[src/rtl/bp_serializer_if.sv]
// Handshake bundle for bp_serializer: wide ready/valid input, narrow ready/valid output, beat index.
// last_o is present only when BP_SERIALIZER_LAST_EN is defined.
interface bp_serializer_if #(
    parameter int NARROWW = 8,
    parameter int RATIO   = 4
);
    localparam int CNTW = (RATIO > 1) ? $clog2(RATIO) : 1;

    logic [NARROWW*RATIO-1:0] data_i;
    logic                     valid_i;
    logic                     ready_o;
    logic [NARROWW-1:0]       data_o;
    logic                     valid_o;
    logic                     ready_i;
    logic [CNTW-1:0]          beat_o;

    // slave is the serializer itself; master is whatever surrounds it (upstream and downstream)
`ifdef BP_SERIALIZER_LAST_EN
    logic                     last_o;
    modport slave  (input  data_i, valid_i, ready_i,
                    output ready_o, data_o, valid_o, beat_o, last_o);
    modport master (output data_i, valid_i, ready_i,
                    input  ready_o, data_o, valid_o, beat_o, last_o);
`else
    modport slave  (input  data_i, valid_i, ready_i,
                    output ready_o, data_o, valid_o, beat_o);
    modport master (output data_i, valid_i, ready_i,
                    input  ready_o, data_o, valid_o, beat_o);
`endif
endinterface

[src/rtl/bp_serializer.sv]
// Full-throughput wide-to-narrow serializer: one NARROWW*RATIO word in, RATIO narrow beats out.
// Optional last_o output enabled by defining BP_SERIALIZER_LAST_EN.
module bp_serializer #(
    parameter int NARROWW   = 8,
    parameter int RATIO     = 4,
    parameter bit MSB_FIRST = 1'b0
) (
    input  logic          clk_i,
    input  logic          rst_i,
    bp_serializer_if.slave bus
);
    localparam int CNTW = (RATIO > 1) ? $clog2(RATIO) : 1;
    localparam logic [CNTW-1:0] LAST_IDX = CNTW'(RATIO - 1);

    typedef enum logic {Idle, Busy} state_e;

    state_e                        state_q, state_d;
    logic [CNTW-1:0]               cnt_q, cnt_d;
    logic [RATIO-1:0][NARROWW-1:0] hold_q, hold_d;

    logic            lastBeat;
    logic            inFire;
    logic            outFire;
    logic [CNTW-1:0] sliceIdx;

    // ready_o depends only on ready_i and state, never on valid_i
    assign lastBeat    = (state_q == Busy) && (cnt_q == LAST_IDX);
    assign bus.ready_o = (state_q == Idle) || (bus.ready_i && lastBeat);
    assign bus.valid_o = (state_q == Busy);
    assign inFire      = bus.valid_i && bus.ready_o;
    assign outFire     = bus.valid_o && bus.ready_i;
    assign sliceIdx    = MSB_FIRST ? (LAST_IDX - cnt_q) : cnt_q;
    assign bus.data_o  = hold_q[sliceIdx];
    assign bus.beat_o  = cnt_q;

`ifdef BP_SERIALIZER_LAST_EN
    assign bus.last_o  = lastBeat;
`endif

    // A new word wins over the last-beat retire so the handover happens without a bubble
    always_comb begin
        state_d = state_q;
        cnt_d   = cnt_q;
        hold_d  = hold_q;
        if (inFire) begin
            hold_d  = bus.data_i;
            cnt_d   = '0;
            state_d = Busy;
        end else if (outFire) begin
            if (lastBeat) begin
                cnt_d   = '0;
                state_d = Idle;
            end else begin
                cnt_d = cnt_q + 1'b1;
            end
        end
    end

    always_ff @(posedge clk_i or posedge rst_i) begin
        if (rst_i) begin
            state_q <= Idle;
            cnt_q   <= '0;
            hold_q  <= '0;
        end else begin
            state_q <= state_d;
            cnt_q   <= cnt_d;
            hold_q  <= hold_d;
        end
    end
endmodule

[src/flat_wrapper.sv]
// flat-port wrapper written by rule: the top's interface ports become plain ports
module bp_serializer_flat 
#(
    parameter int NARROWW   = 8,
    parameter int RATIO     = 4,
    parameter bit MSB_FIRST = 1'b0
)
  (clk_i, rst_i, bus_data_i, bus_valid_i, bus_ready_i, bus_ready_o, bus_data_o, bus_valid_o, bus_beat_o);
  bp_serializer_if #(.NARROWW(NARROWW), .RATIO(RATIO)) bus_i ();
  input  logic clk_i;
  input  logic rst_i;
  input wire logic [$bits(bus_i.data_i)-1:0] bus_data_i;
  input wire logic [$bits(bus_i.valid_i)-1:0] bus_valid_i;
  input wire logic [$bits(bus_i.ready_i)-1:0] bus_ready_i;
  output wire logic [$bits(bus_i.ready_o)-1:0] bus_ready_o;
  output wire logic [$bits(bus_i.data_o)-1:0] bus_data_o;
  output wire logic [$bits(bus_i.valid_o)-1:0] bus_valid_o;
  output wire logic [$bits(bus_i.beat_o)-1:0] bus_beat_o;
  assign bus_i.data_i = bus_data_i;
  assign bus_i.valid_i = bus_valid_i;
  assign bus_i.ready_i = bus_ready_i;
  assign bus_ready_o = bus_i.ready_o;
  assign bus_data_o = bus_i.data_o;
  assign bus_valid_o = bus_i.valid_o;
  assign bus_beat_o = bus_i.beat_o;
  bp_serializer #(.NARROWW(NARROWW), .RATIO(RATIO), .MSB_FIRST(MSB_FIRST)) u_core (.clk_i(clk_i), .rst_i(rst_i), .bus(bus_i));
endmodule
[config.mk]
export PLATFORM = ihp-sg13g2
export DESIGN_NAME = bp_serializer_flat
export DESIGN_NICKNAME = d
export VERILOG_FILES = /design/src/rtl/bp_serializer_if.sv /design/src/rtl/bp_serializer.sv /design/src/flat_wrapper.sv
export SDC_FILE = /design/constraint.sdc
export NUM_CORES = 1
export LEC_CHECK = 0
export BUFFER_PORTS_ARGS = -buffer_cell sg13g2_buf_2
export CORE_AREA = 30 30 111 114
export CTS_CLUSTER_DIAMETER = 200
export DETAILED_ROUTE_END_ITERATION = 10
export DIE_AREA = 0 0 141 144
export GPL_ROUTABILITY_DRIVEN = 0
export PLACE_DENSITY_LB_ADDON = 0.05
export SLEW_MARGIN = 5
export SYNTH_ARGS = -nofsm -noshare
export SYNTH_HDL_FRONTEND = slang
export SYNTH_SLANG_ARGS = --single-unit
export TNS_END_PERCENT = 5
[constraint.sdc]
create_clock -name clk_i -period 1.32 [get_ports clk_i]
set_input_delay 0.198 -clock clk_i [delete_from_list [all_inputs] [get_ports clk_i]]
set_output_delay 0.198 -clock clk_i [all_outputs]
set_load 0.005 [all_outputs]
==> results.cfg, run 1 <==
[outcome]
status = finished clean

[synthesis]
synthFlopType = dfrbpq_1
synth_top_area_cell = dfrbpq_1
synth_seq_area_share_pct = 60.9
avgSynthCellArea_um2 = 29.9
synth.most_common_cell = dfrbpq_1
syn_nets = 130
netlist_instances = 94
syn_area_um2 = 2810
synth_seq_cells = 35
yosysWarnings = 1
synth_top_cell_area_share_pct = 60.9
ys_top_cells_by_count = dfrbpq_1 (35), mux2_1 (32), mux4_1 (8)
ys_top_cells_by_area = dfrbpq_1 (61%), mux2_1 (21%), mux4_1 (11%), buf_8 (2.5%), nand3_1 (0.97%)
synth.distinct_cells = 13

[layout]
stdcell_count = 165
syn2layout_area_growth_pct = 23.5
num-fill-cells = 369
drive_above_1_share_pct = 38.2
fin_nets = 198
num_antenna_cells = 0
final_util_pct = 51.8

[clocking]
clk_path_buf_depth = 2
ctsRootBufferMaster = buf_4
clk-insertion-delay-late_ns = 0.22
clkTransAtPathRegs_ns = 0.04
cts_tree = done
cts.htree.levels = 3
clock_sinks = 35
cts_setup_buffers = 0
hold_buffers = 0
cts_buffers = 9

[grt]
grtUsagemetal3_pct = 6.69
grt_antenna_before_repair = 0
grt_pass1_wl_mm = 8.08
metal4_usage_pct = 0
track_usage_pct = 3.80
first_global_vias = 1114
globalRoutemetal2Util_pct = 8.70
grt-busiest-layer = Metal2
grt_overflow = 0
grt_start_max_net_pins = 9

[die]
nWellTaps = 0
initial_core_util_pct = 42.0
io_pins = 48
die_area_um2 = 20300
rows = 22
core_area_um2 = 6710
die_h_um = 144
die_w_um = 141

[timing]
fin_hold_ws_ns = 0.163
slew-limit-headroom_pct = 90.6
rsz0062_at_grt = no
layout_min_cycle_time_ns = 1.20
drv_slew = 0
clock_skew_ns = 0.00297
setup_violations = 0
fin_crit_sh_pct = 90.6
hold_viol = 0
fin_tns_setup_ns = 0
fanout_violations = 0
worst_pin_slew_ns = 0.235
timing.fmax_mhz = 837

[placement]
dp.cells = 151
place_hpwl_mm = 4.38
place.port_buffers = 47

[worst_setup_path]
reg2reg_depth = 4
crit_arrival_ns = 1.00
timing.rr.start = u_core.bus.beat_o[0]
endpoint_kind = output port
startpoint = u_core.bus.beat_o[1]
r2r-end = u_core.hold_q[23]
cp.required_ns = 1.12
rrSetupSlack_ns = 0.25
critPathKind = reg -> out
startpoint_type = register
path_max_fanout = 8

[routing]
first_pass_iters = 3
via_count = 943
wl_mm = 5.41
routedWlPerCell_um = 32.8
ant_nets = 0
drt_iter0_drc = 22
routed_via_density = 5.72
remaining_drc_errors = 0

[min_path]
hold_path_end = u_core.hold_q[28]
hold_path.class = in -> reg
min_path_cells = 2
min_from = bus_data_i[28]

[power_and_ir_drop]
irDropWorstVdd_uv = 6750
p_leak_uw = 0.226
p_per_area_nw_per_um2 = 1170

[job]
cap_violations = 0
[metrics by stage]
stage	cell area, µm²	worst slack [ns]	total power, µW
floorplan	2810	0.307	3140
global placement	3310	0.189	3580
detailed placement	3310	0.157	3610
CTS	3470	0.0814	4120
global route	3470	0.0280	4270
finish	3470	0.125	4070
[kinds of logic after synthesis]
kind of cell	count (synthesis)	share of synthesized area [%]
AO/OA/AOI/OAI	3	1.16
XOR/XNOR	2	1.03
buffers and inverters	8	3.68
flip-flops	35	60.9
multiplexers	40	31.5
AND/OR/NAND/NOR	6	1.74
[critical path, cell delays in order, from the launching register on]
cell and delay [ns]:
dfrbpq_1 0.19, buf_2 0.16, buf_1 0.18, mux4_1 0.17, buf_2 0.08
[repair_timing]
item                       CTS  global route
gates resized for setup      1             0
setup endpoints to repair    3             0
hold endpoints to repair     0             0
[flip-flops by register name, indices dropped and copies added, names as in the netlist]
| register | cells |
|---|---|
| u_core.hold_q | 32 |
| u_core.bus.beat_o | 2 |
| u_core.bus.valid_o | 1 |
[cell type report]
| type | instances | area [µm²] | area share [%] |
|---|---|---|---|
| clock inverters | 5 | 27.2 | 0.783 |
| inverters | 3 | 16.3 | 0.470 |
| repair buffers | 62 | 590 | 17.0 |
| clock buffers | 9 | 131 | 3.76 |
| flip-flops and latches | 35 | 1710 | 49.3 |
| multi-input cells | 51 | 996 | 28.7 |
[cells in the final DEF, fill, tap and decap left out]
cell,n
mux4_1,8
a21oi_2,1
buf_1,9
buf_4,9
dfrbpq_1,35
nand3_1,3
buf_2,50
nand2_1,3
xor2_1,1
xnor2_1,1
buf_8,3
o21ai_1,2
inv_1,8
mux2_1,32
[power by group]
part,internal (µW),total [µW],switching [µW]
clock network,261,509,248
logic,830,1240,405
registers,2150,2320,173
total,3240,4070,826
[worst max path at each step]
stage                                 endpoint  slack, ns
after floorplan           u_core.bus.beat_o[0]       0.31
after global placement        u_core.hold_q[6]       0.19
after detailed placement     u_core.hold_q[31]       0.16
after CTS                        bus_data_o[1]       0.08
after global routing             bus_data_o[1]       0.03
final                            bus_data_o[1]       0.12
[metal layers]
metal / routed length [µm] / up-vias / share of wire (%)
Metal4: 0 / 0 / 0
Metal3: 2550 / 0 / 47
Metal1: - / 520 / -
Metal5: 0 / - / 0
Metal2: 2860 / 423 / 53
(Power assumes the default switching activity.)
==> inputs of run 2 (changes only) <==
Settings changed: CELL_PAD_IN_SITES_DETAIL_PLACEMENT set to 0, CELL_PAD_IN_SITES_GLOBAL_PLACEMENT set to 1.
==> results.cfg, run 2 (synthesis results as in run 1) <==
[outcome]
status = finished clean

[layout]
syn2layout_area_growth_pct = 23.1
num_antenna_cells = 0
final_cell_area_um2 = 3470
drive_above_1_share_pct = 38.2
final_common_cell = buf_2
num-fill-cells = 374
layout_common_cells = buf_2 (50), dfrbpq_1 (35), mux2_1 (32)
regMostFlops = u_core.hold_q
largest_register_ffs = 32
fin_nets = 198

[worst_setup_path]
path_max_fanout = 7
reg2reg_depth = 5
crit_arrival_ns = 1.02
slowest_delay_ns = 0.28
timing.rr.start = u_core.bus.beat_o[0]
cp_slowest_cell = dfrbpq_1
startpoint_type = register
cp.required_ns = 1.12
cp_num_buf_inv = 2
r2r-end = u_core.hold_q[26]
endpoint_kind = output port
crit_family = flip-flops
cp_cell_sequence = buf_4 > mux4_1 > buf_2
critPathKind = reg -> out
rrSetupSlack_ns = 0.19

[timing]
worst_pin_slew_ns = 0.221
fin_tns_setup_ns = 0
timing.fmax_mhz = 822
clock_skew_ns = 0.00217
drv_slew = 0
fanout_violations = 0
setup_violations = 0
hold_viol = 0
setup_ws_ns = 0.104
fin_crit_sh_pct = 92.1
layout_min_cycle_time_ns = 1.22
slew-limit-headroom_pct = 91.2
rsz0062_at_grt = no

[die]
nWellTaps = 0
die_area_um2 = 20300
io_pins = 48
die_w_um = 141
die_h_um = 144
initial_core_util_pct = 42.0
core_area_um2 = 6710
rows = 22

[min_path]
hold_path_end = u_core.hold_q[15]
hold_path.class = in -> reg
min_path_cells = 2
min_from = bus_data_i[15]

[power_and_ir_drop]
finalPower_uw = 4050
irDropWorstVdd_uv = 7170
p_per_area_nw_per_um2 = 1170
p_leak_uw = 0.224

[placement]
place.port_buffers = 47
place_hpwl_mm = 4.50
placed_cell_area_um2 = 3300
place_ws_ns = 0.204

[clocking]
clock_sinks = 35
cts.htree.levels = 3
ctsRootBufferMaster = buf_4
cts_tree = done
cts_buffers = 9
clk_path_buf_depth = 2
clkTransAtPathRegs_ns = 0.04
clk-insertion-delay-late_ns = 0.22
cts_setup_buffers = 0

[grt]
grt_overflow = 0
first_global_vias = 1137
grt_antenna_before_repair = 0
grt_pass1_wl_mm = 8.26
track_usage_pct = 3.85
grt_start_max_net_pins = 9

[routing]
wl_metal2_mm = 2.90
dr_wl_metal3_mm = 2.51
ant_nets = 0
wl_mm = 5.46
maxUsedRoutingLayer = Metal4
via_count = 953
routed_via_density = 5.78
wl_metal4_um = 55
first_pass_iters = 4
remaining_drc_errors = 0
drt_iter0_drc = 27
routedWlPerCell_um = 33.1

[job]
cap_violations = 0
[run 2: changes by cell type in the layout (fill, tap and decap cells not counted)]
cell | previous run | this run
buf_4 | 9 | 10
buf_8 | 3 | 2
[run 2: metal layers]
metal,vias to the layer above,GRT usage [%]
Metal1,523,-
Metal2,418,9.04
Metal3,12,6.58
Metal4,0,0
Metal5,-,0
[run 2: worst max-delay path by stage]
| stage | startpoint | endpoint | slack [ns] | depth (start not counted) |
|---|---|---|---|---|
| final | u_core.bus.beat_o[0] | bus_data_o[5] | 0.10 | 3 |
| after global routing | u_core.bus.beat_o[0] | bus_data_o[7] | 0.02 | 3 |
| after CTS | u_core.bus.beat_o[0] | bus_data_o[5] | 0.04 | 3 |
| after detailed placement | u_core.bus.beat_o[0] | u_core.hold_q[20] | 0.20 | 5 |
| after global placement | u_core.bus.beat_o[0] | u_core.hold_q[20] | 0.22 | 5 |
| after floorplan | rst_i | u_core.bus.beat_o[0] | 0.31 | 1 |
[run 2: what timing repair did]
item                                   in CTS  in global routing
endpoints found under the hold margin       0                  0
setup endpoints to repair                   0                  2
resized for setup                           0                  1
hold buffers                                0                  0
[run 2: power by group]
part / internal (µW) / switching (µW)
registers: 2150 / 185
clock network: 261 / 247
logic: 823 / 389
[run 2: worst reg2reg max path: cells and delay by family, from the launching register on]
family,cells,stage delay [ns]
flops,1,0.28
mux,1,0.19
simple gates,1,0.16
buf+inv,2,0.25
compound gates,1,0.14
[run 2: layout make-up]
type / count / area (µm²) / area share [%]
Inverter: 3 / 16.3 / 0.471
Clock buffer: 9 / 131 / 3.77
Timing Repair Buffer: 62 / 581 / 16.8
Multi-Input combinational cell: 51 / 996 / 28.7
Clock inverter: 5 / 27.2 / 0.785
Sequential cell: 35 / 1710 / 49.5
[run 2: per-stage QoR]
stage	utilization, %	hold WS (ns)	cells
after floorplan	-	0.299	94
after global placement	49.2	0.308	151
after detailed placement	49.2	0.311	151
after CTS	51.6	0.153	165
after global routing	51.7	0.144	165
final	51.7	0.168	165
==> inputs of run 3 (changes only) <==
Settings changed: CELL_PAD_IN_SITES_GLOBAL_PLACEMENT 1 to 2, CORE_AREA 30 30 111 114 to 30 30 118 121, DIE_AREA 0 0 141 144 to 0 0 148 151.
==> results.cfg, run 3 (synthesis results as in run 1) <==
[timing]
fin_hold_ws_ns = 0.162
fin_crit_sh_pct = 89.4
fin_tns_setup_ns = 0
slew-limit-headroom_pct = 90.1
worst_pin_slew_ns = 0.248
setup_violations = 0
timing.fmax_mhz = 848
fanout_violations = 0
clock_skew_ns = 0.00259
hold_viol = 0
rsz0062_at_grt = no
layout_min_cycle_time_ns = 1.18
drv_slew = 0

[worst_setup_path]
cp_cell_sequence = buf_2 > mux4_1 > buf_2
path_max_fanout = 8
startpoint_type = register
crit_arrival_ns = 0.98
cp_slowest_cell = mux4_1
endpoint_kind = output port
crit_top_cell = buf_2
critPathKind = reg -> out
slowest_delay_ns = 0.28
cp.required_ns = 1.12
reg2reg_depth = 5

[layout]
num-fill-cells = 471
syn2layout_area_growth_pct = 23.3
fin_nets = 199
drive_above_1_share_pct = 38.6
regMostFlops = u_core.hold_q
final_util_pct = 43.8
final_common_cell = buf_2
num_antenna_cells = 0
layout_common_cells = buf_2 (52), dfrbpq_1 (35), mux2_1 (32)
multi_input_area_um2 = 996
regArea_um2 = 1710
largest_register_ffs = 32

[routing]
wl_metal4_um = 0
routedWlPerCell_um = 34.7
first_pass_iters = 2
routed_via_density = 5.57
wl_mm = 5.77
maxUsedRoutingLayer = Metal3
drt_iter0_drc = 39
via_count = 924
remaining_drc_errors = 0
wl_metal2_mm = 3.17
ant_nets = 0
dr_wl_metal3_mm = 2.60

[clocking]
clk-insertion-delay-late_ns = 0.22
ctsRootBufferMaster = buf_4
cts.htree.levels = 3
cts_buffers = 9
hold_buffers = 0
clk_path_buf_depth = 2
clkTransAtPathRegs_ns = 0.04
cts_tree = done
postCtsResizedCells = 0
clock_sinks = 35
cts_setup_buffers = 0

[grt]
track_usage_pct = 3.76
grt_antenna_before_repair = 0
first_global_vias = 1143
grt_start_max_net_pins = 9
grt_overflow = 0
grt_pass1_wl_mm = 8.32

[placement]
place.port_buffers = 47
place_hpwl_mm = 4.66

[power_and_ir_drop]
irDropWorstVdd_uv = 8570
p_per_area_nw_per_um2 = 1170
p_leak_uw = 0.299

[die]
nWellTaps = 0
io_pins = 48
initial_core_util_pct = 35.5
die_w_um = 148
core_area_um2 = 7930
rows = 24
die_area_um2 = 22300
die_h_um = 151

[job]
cap_violations = 0

[outcome]
status = finished clean

[min_path]
min_path_cells = 2
hold_path.class = in -> reg
==> run 3: stage by stage <==
step                area [µm²]  setup WS (ns)  instances  power [µW]
floorplan                 2810          0.307         94        3140
global placement          3310          0.216        152        3580
detailed placement        3310          0.198        152        3610
CTS                       3470         0.0944        166        4130
global route              3470         0.0353        166        4280
finish                    3470          0.140        166        4060
==> run 3: per-layer routing <==
| metal | vias to the layer above | GRT usage, % |
|---|---|---|
| Metal5 | - | 0 |
| Metal4 | 0 | 0 |
| Metal3 | 0 | 6.27 |
| Metal2 | 401 | 9.08 |
| Metal1 | 523 | - |
==> run 3: final cells by class <==
class / count / share of cell area (%)
Timing Repair Buffer: 63 / 16.8
Sequential cell: 35 / 49.4
Clock buffer: 9 / 3.77
Clock inverter: 5 / 0.785
Multi-Input combinational cell: 51 / 28.7
Inverter: 3 / 0.471
==> run 3: path summary, 6_finish.rpt <==
path	from	endpoint	slack [ns]
max in group asynchronous	rst_i	u_core.hold_q[22]	0.67
min in group asynchronous	rst_i	u_core.hold_q[4]	0.30
worst max-delay path	u_core.bus.beat_o[0]	bus_data_o[1]	0.14
worst min register to register	u_core.hold_q[17]	u_core.hold_q[17]	0.32
worst max register to register	u_core.bus.beat_o[1]	u_core.hold_q[9]	0.24
worst min-delay path	bus_data_i[18]	u_core.hold_q[18]	0.16
==> run 3: power by group <==
part / total, µW / switching, µW / internal (µW)
registers: 2320 / 175 / 2150
logic: 1230 / 407 / 820
clock network: 510 / 250 / 261
==> run 3: worst max-delay path, delay by kind of cell, from the launching register on <==
family	cells	cell delay, ns
buffers and inverters	2	0.28
flip-flops	1	0.20
multiplexers	1	0.28
